**config.mk**
```make
export PLATFORM = ihp-sg13g2
export DESIGN_NAME = pkt_task_scheduler
export DESIGN_NICKNAME = d
export VERILOG_FILES = /design/src/rtl/eer_sched_pkg.sv /design/src/rtl/pkt_task_fifo.sv /design/src/rtl/pkt_task_scheduler.sv
export SDC_FILE = /design/constraint.sdc
export NUM_CORES = 1
export LEC_CHECK = 0
export ABC_AREA = 1
export BUFFER_PORTS_ARGS = -buffer_cell sg13g2_buf_4
export CORE_MARGIN = 17
export CORE_UTILIZATION = 35
export CTS_BUF_LIST = sg13g2_buf_8
export CTS_CLUSTER_DIAMETER = 60
export DETAILED_ROUTE_END_ITERATION = 10
export GPL_ROUTABILITY_DRIVEN = 1
export SYNTH_ARGS = -nofsm -noshare
export SYNTH_HDL_FRONTEND = slang
export SYNTH_SLANG_ARGS = --single-unit
```
**constraint.sdc**
```tcl
create_clock -name clk -period 0.96 [get_ports clk]
set_clock_uncertainty 0.05 [all_clocks]
set_input_delay 0.048 -clock clk [delete_from_list [all_inputs] [get_ports clk]]
set_output_delay 0.048 -clock clk [all_outputs]
set_load 0.02 [all_outputs]
```
**src/rtl/eer_sched_pkg.sv**
```systemverilog
// Shared types for the packet task scheduler.
// Task order, FIFO entry layout and FSM states.
package eer_sched_pkg;

  typedef enum logic [1:0] {
    IDLE,
    LOAD,
    START,
    WAIT
  } state_e;

  localparam int TASK_N = 4;
  localparam int T_MNI  = 0;
  localparam int T_KCH  = 1;
  localparam int T_RWD  = 2;
  localparam int T_QTU  = 3;

  typedef struct packed {
    logic              is_dest;
    logic [TASK_N-1:0] mask;
  } entry_t;

  // Lowest set bit wins: MNI > KCH > reward > QTU.
  function automatic logic [TASK_N-1:0] lsb_onehot(
    input logic [TASK_N-1:0] m
  );
    return m & (-m);
  endfunction

endpackage

```
**src/rtl/pkt_task_fifo.sv**
```systemverilog
// Pending-packet FIFO for the task scheduler.
// Pointers carry a wrap bit so full and empty are unambiguous.
module pkt_task_fifo
  import eer_sched_pkg::*;
#(
  parameter int DEPTH = 4
) (
  input  logic   clk,
  input  logic   nrst,
  input  logic   push_i,
  input  entry_t din_i,
  input  logic   pop_i,
  output entry_t dout_o,
  output logic   full_o,
  output logic   empty_o
);

  localparam int AW = $clog2(DEPTH);

  logic [AW:0] wr_q;
  logic [AW:0] rd_q;
  entry_t      mem_q [DEPTH];

  assign full_o  = (wr_q[AW] != rd_q[AW]) &&
                   (wr_q[AW-1:0] == rd_q[AW-1:0]);
  assign empty_o = (wr_q == rd_q);
  assign dout_o  = mem_q[rd_q[AW-1:0]];

  always_ff @(posedge clk or negedge nrst) begin
    if (!nrst) begin
      wr_q <= '0;
      rd_q <= '0;
    end else begin
      if (push_i && !full_o)
        wr_q <= wr_q + 1'b1;
      if (pop_i && !empty_o)
        rd_q <= rd_q + 1'b1;
    end
  end

  always_ff @(posedge clk) begin
    if (push_i && !full_o)
      mem_q[wr_q[AW-1:0]] <= din_i;
  end

endmodule

```
**src/rtl/pkt_task_scheduler.sv**
```systemverilog
// Serialises per-packet tasks and owns the shared node-memory grant.
// Optional WAIT watchdog compiled in with TASK_WATCHDOG_EN.
module pkt_task_scheduler
  import eer_sched_pkg::*;
#(
  parameter int FIFO_DEPTH = 4,
  parameter int WD_CYCLES  = 256,
  parameter int DROP_W     = 8
) (
  input  logic              clk,
  input  logic              nrst,
  input  logic              newpkt,
  input  logic              en_MNI,
  input  logic              en_KCH,
  input  logic              en_reward,
  input  logic              en_QTU,
  input  logic              iAmDestination,
  input  logic [TASK_N-1:0] taskDone,
  output logic [TASK_N-1:0] taskStart,
  output logic [TASK_N-1:0] memGrant,
  output logic              curIsDest,
  output logic              pktReady,
  output logic              busy,
  output logic [DROP_W-1:0] dropCount,
  output logic              wdTimeout
);

  if (FIFO_DEPTH < 2 ||
      (FIFO_DEPTH & (FIFO_DEPTH - 1)) != 0) begin : g_bad_depth
    $error("FIFO_DEPTH must be a power of 2, >= 2");
  end
  if (WD_CYCLES < 2) begin : g_bad_wd
    $error("WD_CYCLES must be >= 2");
  end

  state_e            state_q;
  state_e            state_d;
  logic [TASK_N-1:0] cur_mask_q;
  logic              cur_dest_q;
  logic [DROP_W-1:0] drop_q;

  entry_t            f_din;
  entry_t            f_dout;
  logic              f_full;
  logic              f_empty;
  logic              push_req;
  logic [TASK_N-1:0] grant_oh;
  logic              done_hit;
  logic              finish;

  always_comb begin
    f_din              = '0;
    f_din.is_dest      = iAmDestination;
    f_din.mask[T_MNI]  = en_MNI;
    f_din.mask[T_KCH]  = en_KCH;
    f_din.mask[T_RWD]  = en_reward;
    f_din.mask[T_QTU]  = en_QTU;
  end

  assign push_req = newpkt && (f_din.mask != '0);
  assign grant_oh = lsb_onehot(cur_mask_q);
  assign done_hit = (state_q == WAIT) &&
                    ((taskDone & grant_oh) != '0);

  pkt_task_fifo #(
    .DEPTH (FIFO_DEPTH)
  ) u_fifo (
    .clk     (clk),
    .nrst    (nrst),
    .push_i  (push_req),
    .din_i   (f_din),
    .pop_i   (state_q == LOAD),
    .dout_o  (f_dout),
    .full_o  (f_full),
    .empty_o (f_empty)
  );

`ifdef TASK_WATCHDOG_EN
  localparam int WDW = $clog2(WD_CYCLES) + 1;

  logic [WDW-1:0] wd_q;
  logic           wd_flag_q;
  logic           wd_hit;

  assign wd_hit = (state_q == WAIT) &&
                  (wd_q == WDW'(WD_CYCLES - 1));
  assign finish = done_hit || wd_hit;
  assign wdTimeout = wd_flag_q;

  always_ff @(posedge clk or negedge nrst) begin
    if (!nrst) begin
      wd_q      <= '0;
      wd_flag_q <= 1'b0;
    end else begin
      if (state_q == START)
        wd_q <= '0;
      else if (state_q == WAIT)
        wd_q <= wd_q + 1'b1;
      if (wd_hit && !done_hit)
        wd_flag_q <= 1'b1;
    end
  end
`else
  assign finish    = done_hit;
  assign wdTimeout = 1'b0;
`endif

  always_ff @(posedge clk or negedge nrst) begin
    if (!nrst)
      state_q <= IDLE;
    else
      state_q <= state_d;
  end

  always_comb begin
    state_d = state_q;
    unique case (state_q)
      IDLE:  if (!f_empty) state_d = LOAD;
      LOAD:  state_d = START;
      START: state_d = WAIT;
      WAIT:
        if (finish)
          state_d = ((cur_mask_q & ~grant_oh) != '0)
                    ? START : IDLE;
      default: state_d = IDLE;
    endcase
  end

  always_comb begin
    taskStart = '0;
    memGrant  = '0;
    unique case (state_q)
      START: begin
        taskStart = grant_oh;
        memGrant  = grant_oh;
      end
      WAIT:    memGrant = grant_oh;
      default: ;
    endcase
  end

  // Full is judged before the same-edge pop, so a push to a full FIFO drops.
  always_ff @(posedge clk or negedge nrst) begin
    if (!nrst) begin
      cur_mask_q <= '0;
      cur_dest_q <= 1'b0;
      drop_q     <= '0;
    end else begin
      if (state_q == LOAD) begin
        cur_mask_q <= f_dout.mask;
        cur_dest_q <= f_dout.is_dest;
      end else if (state_q == WAIT && finish) begin
        cur_mask_q <= cur_mask_q & ~grant_oh;
      end
      if (push_req && f_full && drop_q != '1)
        drop_q <= drop_q + 1'b1;
    end
  end

  assign curIsDest = cur_dest_q;
  assign pktReady  = !f_full;
  assign busy      = (state_q != IDLE) || !f_empty;
  assign dropCount = drop_q;

endmodule

```
; Word level (Yosys, flattened, before mapping)
; Memory sizes are Yosys's and may differ from the RTL's.
; Index checks and enable logic that the tools add are counted.
[classes]
reduce_logical = 19
eq_ne = 9
n_bitwise = 4
add_sub_neg = 4
mux = 10
[op_table]
columns = cell, count
row1 = $mux W4, 4
row2 = $and A4 B4 Y4, 3
row3 = $reduce_bool A4 Y1, 3
row4 = $add A8 B1 Y8 const B, 1
row5 = $logic_and A1 B1 Y1, 8
row6 = $ne A8 B8 Y1 const B, 1
row7 = $pmux W2 S4, 1
row8 = $add A3 B1 Y3 const B, 2
row9 = $mux W2, 3
row10 = $eq A2 B2 Y1 const B, 2
row11 = $ne A2 B2 Y1 const B, 2
row12 = $neg A4 Y4, 1
row13 = $not A4 Y4, 1
row14 = $reduce_bool A2 Y1, 2
row15 = $eq A3 B3 Y1, 1
row16 = $eq A2 B1 Y1 const B, 1
row17 = $eq A2 B2 Y1, 1
row18 = $logic_not A1 Y1, 2
row19 = $logic_not A2 Y1, 1
row20 = $mux W1, 2
row21 = $reduce_and A2 Y1, 1
row22 = $reduce_or A2 Y1, 1
row23 = $logic_or A1 B1 Y1, 1
row24 = $ne A1 B1 Y1, 1
[word_totals]
reg_bits = 21
in_bits = 12
word_cells = 53
mem_bits_rw = 20
out_inout_bits = 20
mem_count = 1
[memory_table]
columns = name, depth, word_bits, read_ports, rd_clocked_by_memory_dff, wr, line_no
row1 = u_fifo.mem_q, 4, 5, 1, 0, 1, pkt_task_fifo.sv:22  ; entry_t mem_q [DEPTH];

; Depth between registers and ports, before layout
; Gate-level depths: netlist of run 1.
[depth]
word_depth = 8
ltp_mapped = 9
mapped_depth_nobuf = 9

; Hierarchy
; Synthesis of run 1 repeated with hierarchy kept, for this count alone.
[hier_totals]
cells_unflattened = 293
area_unflattened_um2 = 4162.2
[by_module_without_submodules]
columns = module, cells_each, seq_area_each_um2, area_per_inst_um2, instances
row1 = pkt_task_fifo, 166, 1273.7, 2525.6, 1
row2 = pkt_task_scheduler, 127, 734.8, 1636.6, 1

; Worst setup path after synthesis of run 1
; Ideal clock, no wire load.
[synth_path]
kind = reg2reg
start = register drop_q[0] (netlist: dropCount[0])
end = register drop_q[6] (netlist: dropCount[6])
t_arrival_ns = 0.835
path_slack_ns = -0.044
setup_time_ns = 0.119
n_path_buf = 0
stages_incl_launch_ff = 7
path_cell_list = dfrbpq_1 nand2_2 nor3_2 nand3_1 nor2b_1 nand2_1 nand2_1
[synth_via]
elab_chain_cells = 2
[synth_lines]
columns = item, line_no
row1 = "start, declared", pkt_task_scheduler.sv:40  ; logic [DROP_W-1:0] drop_q;
row2 = "start signal, assigned", pkt_task_scheduler.sv:156  ; drop_q <= drop_q + 1'b1;
row3 = branches (longest 2 deep; another with $add A8 B1 Y8), n/a
; Several ways; the timed one is not identified.
; A chain may end at the register's enable or synchronous reset.

; Final worst setup path of run 1
[layout_path]
start = register u_fifo.rd_q[0]
end = register drop_q[6] (netlist: dropCount[6])
[layout_via]
elab_chain_cells = 4
[layout_lines]
columns = item, line_no
row1 = "start, declared", pkt_task_fifo.sv:21  ; logic [AW:0] rd_q;
row2 = "start signal, assigned", pkt_task_fifo.sv:37  ; rd_q <= rd_q + 1'b1;
row3 = $eq A2 B2 Y1, pkt_task_fifo.sv:25  ; (wr_q[AW-1:0] == rd_q[AW-1:0]);
row4 = $logic_and A1 B1 Y1, pkt_task_fifo.sv:24  ; assign full_o = (wr_q[AW] != rd_q[AW]) &&
row5 = $logic_and A1 B1 Y1 (2 in series), pkt_task_scheduler.sv:155  ; if (push_req && f_full && drop_q != '1)
; No other way between the ends.

==> flow_summary.yaml, run 1 <==
status:
  status: "complete, but fails checks"
  violations: "setup timing"
detailed_routing:
  num_vias: 2036
  drtAntennaViolNets: 0
  drtIter0Drc: 156
  viasPerCell: 5.12
  drt_drc_violations_left: 0
  drt-total-wl_um: 7780
  wl_per_cell_um: 19.5
  drt-pass1-iter-count: 4
power:
  power.density_nw_per_um2: 1020
  leakage_nw: 355
  ir_drop_v: 0.0146
  report.power.total_mw: 5.88
sta:
  max_freq_ghz: 0.958
  finalCritPeriodShare_pct: 109
  report.final.setup_viol: 34
  worst_slew_pin_slew_ps: 221
  relSlewSlack_pct: 91.2
  fin_crit_ps: 1040
  slew_viol_final: 0
  setup_ws_ps: -83.9
  drv_fanout: 0
  hold_violations: 0
  rsz0062_at_grt: "true"
  hold_ws_ps: 84.1
placed_design:
  placed_cells: 366
  numPortBuffers: 30
  gp_congestion: 0.495
  placed_area_sq_um: 4910
  post-dp-hpwl_um: 5750
critical_path:
  crit_path_cell_trace: "xnor2_1 > nand3_1 > buf_4 > nor2b_2 > nand2_2 > buf_4 > nand2_2 > nand2_1"
  cp-end-kind: "register"
  start_kind: "register"
  cp_slowest_stage_delay_ps: 190
  slowest_stage: "dfrbpq_2"
  critPathKind: "register to register"
  reg2reg_from: "u_fifo.rd_q[0]"
  crit_fanout: 6
  crit_start: "u_fifo.rd_q[0]"
  required_ps: 960
  crit_arrival_ps: 1050
layout:
  final_common_cell: "nand2_1"
  nFillCells: 622
  fin_area_sq_um: 5750
  n_antenna_cell: 0
  instances_no_fill: 398
  drive_above_1_share_pct: 38.7
  layout_common_cells: "nand2_1, nand2_2, buf_1"
  area_growth_pct: 45.3
  nets: 405
clocking:
  cts_tree: "built"
  htree_levels: 3
  cts_buffers: 9
  cts_sinks: 41
  clkTransAtPathRegs_ps: 30
  clk_latency_ps: 170
  cts_max_path_buffers: 2
  hold_buffers: 0
  root_buffer: "buf_8"
floorplanning:
  initial_core_util_pct: 36.7
  core-area_sq_um: 10800
  taps: 0
  pin_count: 32
  die_h_um: 140
  die_x_um: 140
  rows: 27
  die_area_sq_um: 19700
global_routing:
  grtUsagemetal3_pct: 8.34
  grtUsageTotal_pct: 5.38
  grt_max_degree: 9
  grt.busiest_layer: "Metal2"
  grt_pass1_wl_um: 12000
  overflow: 0
  grtUsagemetal4_pct: 0
  antenna_found_initial: 0
  grt_util_metal2_pct: 13.8
  grt_pass1_vias: 2058
yosys:
  syn-instance-count: 272
  ys_seq_area_share_pct: 50.8
  yosys_warnings: 1
  netlist_area_sq_um: 3950
  synth_seq_cells: 41
  avgSynthCellArea_sq_um: 14.5
  ys.flop_type: "dfrbpq_1"
  synth_cell_types: 27
min_path:
  hp-class: "primary input to register"
  hold_start: "en_reward"
flow_run:
  max_cap_viol_count: 0
[kinds of logic after synthesis]
kind of cell | count (synthesis) | synth area share (%)
AND/OR/NAND/NOR | 143 | 28.9
flip-flops | 41 | 50.8
AO/OA/AOI/OAI | 36 | 8.54
buffers and inverters | 36 | 6.24
XOR/XNOR | 14 | 5.14
other | 2 | 0.367
[registers in the layout, indices dropped and copies added (netlist names)]
register and count:
cur_mask_q 4, u_fifo.rd_q 3, u_fifo.wr_q 3, u_fifo.mem_q 20
state_q 2, curIsDest 1, dropCount 8
[cell type report]
| type | count | area [sq um] | area share (%) |
|---|---|---|---|
| tie cells | 21 | 152 | 2.65 |
| multi-input cells | 193 | 1930 | 33.6 |
| clock inverters | 7 | 38.1 | 0.663 |
| clock buffers | 9 | 212 | 3.69 |
| inverters | 29 | 180 | 3.13 |
| flip-flops and latches | 41 | 2020 | 35.2 |
| repair buffers | 98 | 1210 | 21.0 |
[final timing paths]
| check | slack, ps | end | cells after the start |
|---|---|---|---|
| max | -80 | dropCount[6] | 8 |
| min | 80 | u_fifo.mem_q[1][2] | 3 |
| max reg2reg | -80 | dropCount[6] | 8 |
| min reg2reg | 240 | u_fifo.mem_q[3][3] | 2 |
| max in group asynchronous | 580 | dropCount[3] | 2 |
| min in group asynchronous | 240 | dropCount[4] | 2 |
[worst max-delay path: cells and delay by family (launching register included)]
family	cells	cell delay, ps
xor gates and xnor gates	1	110
buffers and inverters	2	220
DFF	1	190
and+or+nand+nor	5	350
[report_power, final]
part	internal, mW	total (mW)	switching (mW)
logic	0.767	1.49	0.722
clock network	0.710	1.18	0.471
registers	3.02	3.21	0.191
total	4.50	5.88	1.38
[per-stage QoR]
step	util, %	setup slack (ps)	setup TNS (ps)
finish	53.3	-83.9	-1840
global route	53.3	-141	-4050
CTS	49.5	-57.1	-780
detailed placement	45.6	-66.9	-840
global placement	45.6	-23.2	-185
floorplan	-	-6.46	-14.3
[per-layer routing]
layer / wire length [um] / share of wire, %
Metal2: 4370 / 56
Metal3: 3250 / 42
Metal4: 164 / 2.1
Metal5: 0 / 0
[what timing repair did]
| action | CTS | global route |
|---|---|---|
| endpoints found under the setup margin | 37 | 47 |
| pin swaps | 19 | 26 |
| setup buffers | 7 | 16 |
| resized for setup | 36 | 70 |
| cloned | 0 | 0 |
[cells in the mapped netlist, types with 2 or more instances]
cell type,n,share of area (%)
nand2b_1,5,1.1
nor3_1,4,0.92
nand2_1,80,15
xnor2_1,11,4.0
nor2_1,20,3.7
nor2_2,2,0.55
nand2_2,2,0.55
a21oi_1,11,2.5
buf_4,5,1.8
nor2b_1,9,2.1
nand3_1,14,3.2
and3_1,2,0.64
xor2_1,3,1.1
and2_1,2,0.46
dfrbpq_1,41,51
o21ai_1,22,5.0
inv_1,29,4.0
Power figures use the tool's default switching activity.
==> inputs of run 2 (changes only) <==
--- a/config.mk
+++ b/config.mk
@@ -6,12 +6,14 @@
 export NUM_CORES = 1
 export LEC_CHECK = 0
 export ABC_AREA = 1
-export BUFFER_PORTS_ARGS = -buffer_cell sg13g2_buf_4
+export CAP_MARGIN = 20
+export CORE_ASPECT_RATIO = 1.1
 export CORE_MARGIN = 17
 export CORE_UTILIZATION = 35
 export CTS_BUF_LIST = sg13g2_buf_8
 export CTS_CLUSTER_DIAMETER = 60
 export DETAILED_ROUTE_END_ITERATION = 10
+export DONT_BUFFER_PORTS = 1
 export GPL_ROUTABILITY_DRIVEN = 1
 export SYNTH_ARGS = -nofsm -noshare
 export SYNTH_HDL_FRONTEND = slang
==> flow_summary.yaml, run 2 (synthesis gave the netlist of run 1 again) <==
critical_path:
  start_kind: "register"
  crit_start: "u_fifo.wr_q[0]"
  critPathKind: "register to register"
  reg2reg_from: "u_fifo.wr_q[0]"
  required_ps: 950
  r2r_cells: 6
  crit_arrival_ps: 1070
  cp-end-kind: "register"
  rr_endpoint: "u_fifo.mem_q[1][0]"
  r2r_slack_ps: -120
  crit_fanout: 7
layout:
  nets: 379
  final_common_cell: "nand2_1"
  drive_above_1_share_pct: 32.5
  fin_area_sq_um: 5300
  layout_common_cells: "nand2_1, buf_1, nand2_2"
  largest_register_ffs: 20
  area_growth_pct: 34.1
  instances_no_fill: 372
  n_antenna_cell: 0
detailed_routing:
  drt-total-wl_um: 7660
  drtIter0Drc: 110
  num_vias: 1906
  drt_drc_violations_left: 0
  drtAntennaViolNets: 0
  wl_per_cell_um: 20.6
  drt-pass1-iter-count: 4
  viasPerCell: 5.12
power:
  power.density_nw_per_um2: 1110
  leakage_nw: 362
  intPower_mw: 4.49
  p_sw_mw: 1.39
  seqPwrFrac_pct: 54.3
  combPwrFrac_pct: 25.7
  ir_drop_v: 0.0110
  clockPowerShare_pct: 20.0
  swShare_pct: 23.7
  report.power.total_mw: 5.89
floorplanning:
  initial_core_util_pct: 37.1
  core-area_sq_um: 10700
  die_area_sq_um: 19700
  taps: 0
  die_x_um: 135
  pin_count: 32
  rows: 28
  die_h_um: 145
global_routing:
  grt_pass1_vias: 1998
  antenna_found_initial: 0
  grt_max_degree: 22
  overflow: 0
  grt_pass1_wl_um: 11800
  grtUsageTotal_pct: 5.29
sta:
  slew_viol_final: 0
  drv_fanout: 0
  setup_ws_ps: -117
  finalCritPeriodShare_pct: 112
  max_freq_ghz: 0.929
  relSlewSlack_pct: 90.1
  fin_crit_ps: 1080
  hold_violations: 0
  rsz0062_at_grt: "true"
  worst_slew_pin_slew_ps: 247
  hold_ws_ps: 1.55
  report.final.setup_viol: 32
clocking:
  cts_sinks: 41
  root_buffer: "buf_8"
  cts_max_path_buffers: 2
  clk_latency_ps: 170
  htree_levels: 3
  clkTransAtPathRegs_ps: 30
  cts_buffers: 9
  cts_tree: "built"
status:
  status: "complete, but fails checks"
  violations: "setup timing"
placed_design:
  post-dp-hpwl_um: 5350
  numPortBuffers: 0
  placed_area_sq_um: 4500
  gp_congestion: 0.485
  placed_cells: 338
min_path:
  hp-class: "primary input to register"
  hold_start: "en_MNI"
  whs_endpoint: "u_fifo.mem_q[0][0]"
  worstHoldPathCells: 2
flow_run:
  max_cap_viol_count: 0
run 2: cell count changes in the layout (fill, tap and decap cells not counted), moves of 3 or more:
cell	delta
buf_4	-27
dfrbpq_1	-3
dfrbpq_2	+3
nor2_1	+4
nor2_2	-4
nor2b_1	+3
nor2b_2	-3
run 2: power groups by stage:
| stage | clock network [mW] | logic (mW) | registers, mW |
|---|---|---|---|
| floorplan | 0 | 0.705 | 3.23 |
| global placement | 0 | 1.10 | 3.19 |
| detailed placement | 0 | 1.14 | 3.20 |
| CTS | 1.20 | 1.25 | 3.19 |
| global route | 1.28 | 1.66 | 3.24 |
| finish | 1.18 | 1.51 | 3.20 |
run 2: repair_timing:
item / in CTS / in global routing
resized for setup: 29 / 74
pin swaps: 8 / 25
setup buffers: 9 / 11
hold buffers: 1 / 0
endpoints found under the setup margin: 42 / 52
hold endpoints to repair: 21 / 0
run 2: layout make-up:
cell class | instances | area (sq um)
tie cells | 21 | 152
fillers | 660 | 5370
clock inverters | 7 | 38.1
clock buffers | 9 | 212
flip-flops and latches | 41 | 2030
inverters | 29 | 172
repair buffers | 72 | 793
multi-input cells | 193 | 1900
run 2: worst max-delay path, stage by stage, from the launching register on:
cell and delay (ps):
dfrbpq_2 190, buf_1 130, nor2b_1 130, nand3_1 160, buf_8 130, buf_2 80
o21ai_1 80
run 2: how the worst max path moves through the flow:
stage | to | cells past startpoint
after detailed placement | u_fifo.mem_q[1][0] | 6
final | u_fifo.mem_q[1][0] | 6
after CTS | u_fifo.mem_q[1][0] | 7
after global placement | cur_mask_q[1] | 9
after global routing | u_fifo.mem_q[1][1] | 7
after floorplan | dropCount[6] | 6
run 2: per-layer routing:
layer | routed length [um] | vias to the layer above | global-route usage (%) | share of wire [%]
Metal1 | - | 1059 | - | -
Metal2 | 4340 | 841 | 13.1 | 57
Metal3 | 3290 | 6 | 8.49 | 43
Metal4 | 30 | 0 | 0 | 0.39
Metal5 | 0 | - | 0 | 0
run 2: stage by stage:
step	setup WS (ps)	util (%)	TNS [ps]
2_1_floorplan	-6.46	-	-14.3
6_report	-117	49.7	-2130
3_5_place_dp	-117	42.2	-2380
4_1_cts	-127	46.3	-2620
3_3_place_gp	-93.4	42.2	-1260
5_1_grt	-194	49.7	-4950
==> inputs of run 3 (changes only) <==
--- a/config.mk
+++ b/config.mk
@@ -17,4 +17,5 @@
 export GPL_ROUTABILITY_DRIVEN = 1
 export SYNTH_ARGS = -nofsm -noshare
 export SYNTH_HDL_FRONTEND = slang
+export SYNTH_HIERARCHICAL = 1
 export SYNTH_SLANG_ARGS = --single-unit
==> flow_summary.yaml, run 3 <==
floorplanning:
  initial_core_util_pct: 36.6
  die_x_um: 138
  rows: 29
  core-area_sq_um: 11400
  die_area_sq_um: 20500
  pin_count: 32
  die_h_um: 148
  taps: 0
yosys:
  ys_top_cells_by_area: "dfrbpq_1, nand2_1, nand3_1"
  avgSynthCellArea_sq_um: 14.2
  netlist_area_sq_um: 4160
  synth_top_cell_area_share_pct: 48.3
  yosys_warnings: 4
  syn-instance-count: 293
  synth.most_common_cell: "nand2_1"
  ys_seq_area_share_pct: 48.3
  synth_seq_cells: 41
  synthTopCellsByCount: "nand2_1, dfrbpq_1, nand3_1"
  synth_top_area_cell: "dfrbpq_1"
  ys.flop_type: "dfrbpq_1"
  synth_cell_types: 26
layout:
  nFillCells: 682
  area_growth_pct: 37.9
  n_antenna_cell: 0
  layout_common_cells: "nand2_1, buf_1, nand2_2"
  fin_area_sq_um: 5740
  nets: 422
  drive_above_1_share_pct: 27.5
  instances_no_fill: 415
  largest_register_ffs: 20
  final_common_cell: "nand2_1"
detailed_routing:
  drt-total-wl_um: 8490
  drt-pass1-iter-count: 4
  viasPerCell: 5.31
  drtIter0Drc: 102
  drt_drc_violations_left: 0
  drtAntennaViolNets: 0
  wl_per_cell_um: 20.5
  num_vias: 2205
min_path:
  hold_start: "taskDone[1]"
  hp-class: "primary input to register"
  worstHoldPathCells: 4
  whs_endpoint: "state_q[1]"
sta:
  finalCritPeriodShare_pct: 116
  relSlewSlack_pct: 91.9
  tns_ps: -3420
  report.final.setup_viol: 43
  fin_crit_ps: 1110
  worst_slew_pin_slew_ps: 203
  drv_fanout: 0
  slew_viol_final: 0
  rsz0062_at_grt: "true"
  max_freq_ghz: 0.898
  setup_ws_ps: -153
  hold_violations: 0
critical_path:
  start_kind: "register"
  r2r_slack_ps: -150
  reg2reg_from: "u_fifo/rd_q[0]"
  crit_fanout: 6
  r2r_cells: 9
  crit_arrival_ps: 1120
  critPathKind: "register to register"
  rr_endpoint: "dropCount[1]"
  required_ps: 960
  cp-end-kind: "register"
status:
  status: "complete, but fails checks"
  violations: "setup timing"
global_routing:
  grtUsageTotal_pct: 5.82
  overflow: 0
  grt_pass1_vias: 2231
  antenna_found_initial: 0
  grt_max_degree: 22
  grt_pass1_wl_um: 13400
power:
  swShare_pct: 30.3
  clockPowerShare_pct: 14.6
  power.density_nw_per_um2: 1420
  seqPwrFrac_pct: 43.4
  leakage_nw: 384
  ir_drop_v: 0.0149
  p_sw_mw: 2.46
  intPower_mw: 5.68
  combPwrFrac_pct: 42.1
placed_design:
  placed_area_sq_um: 4870
  gp_congestion: 0.491
  numPortBuffers: 0
  post-dp-hpwl_um: 6050
  placed_cells: 372
clocking:
  clk_latency_ps: 170
  clkTransAtPathRegs_ps: 30
  cts_tree: "built"
  cts_sinks: 41
  cts_max_path_buffers: 2
  htree_levels: 3
  cts_buffers: 9
  root_buffer: "buf_8"
flow_run:
  max_cap_viol_count: 0
run 3: per-stage QoR:
| step | hold slack, ps | setup slack [ps] | utilization [%] | total power, mW |
|---|---|---|---|---|
| after global routing | 116 | -279 | 50.5 | 8.64 |
| after global placement | 105 | -137 | 42.8 | 6.05 |
| final | 106 | -153 | 50.5 | 8.14 |
| after detailed placement | 104 | -149 | 42.8 | 6.12 |
| after floorplan | 95.0 | -198 | - | 5.25 |
| after CTS | 97.6 | -146 | 48.2 | 7.82 |
run 3: worst max-delay path by stage:
stage | start | depth (start not counted) | slack, ps | endpoint
3_5_place_dp | u_fifo/rd_q[2] | 9 | -150 | dropCount[1]
3_3_place_gp | u_fifo/rd_q[1] | 9 | -140 | cur_mask_q[1]
4_1_cts | u_fifo/rd_q[1] | 7 | -150 | busy
2_1_floorplan | u_fifo/wr_q[1] | 10 | -200 | dropCount[0]
5_1_grt | u_fifo/wr_q[1] | 9 | -280 | dropCount[0]
6_report | u_fifo/rd_q[0] | 9 | -150 | dropCount[1]
run 3: power groups by stage:
| stage | clock (mW) | combinational (mW) | sequential [mW] |
|---|---|---|---|
| after floorplan | 0 | 1.74 | 3.51 |
| after detailed placement | 0 | 2.62 | 3.50 |
| final | 1.19 | 3.42 | 3.53 |
| after global routing | 1.30 | 3.76 | 3.58 |
| after global placement | 0 | 2.56 | 3.49 |
| after CTS | 1.22 | 3.10 | 3.50 |
run 3: layer usage:
metal   vias to the layer above  wire (um)  GRT usage [%]
Metal4                        0        160              0
Metal5                        -          0              0
Metal3                       38       3540           8.48
Metal2                      966       4790           15.8
Metal1                     1201          -              -
run 3: cell families (layout without fill, tap and decap cells):
group / Yosys count / after routing / share of synthesized area [%]
and+or+nand+nor: 196 / 196 / 39.2
DFF: 41 / 41 / 48.3
buffers and inverters: 32 / 135 / 5.88
AOI/OAI and AO/OA: 11 / 11 / 2.40
xor gates and xnor gates: 10 / 10 / 3.49
other: 2 / 21 / 0.349
muxes: 1 / 1 / 0.436
run 3: area by class of cell:
class	instances	area (sq um)	area share [%]
multi-input combinational	218	2070	36.0
sequential	41	2020	35.3
timing repair buffer	96	1090	18.9
clock buffer	9	212	3.70
inverter	23	160	2.78
tie	21	152	2.66
clock inverter	7	38.1	0.664
run 3: what timing repair did:
action	CTS	global route
hold buffers	6	0
pin swaps	39	21
gates resized for setup	33	51
hold endpoints to repair	41	0
endpoints found under the setup margin	44	62
setup buffers	14	10
run 3: critical path, stage by stage, from the launching register on:
cell,delay [ps]
dfrbpq_2,200
xnor2_1,110
nand3_1,130
buf_4,120
inv_8,30
inv_8,20
nor2_2,90
nand2_2,140
nand2_1,60
nand2_1,50
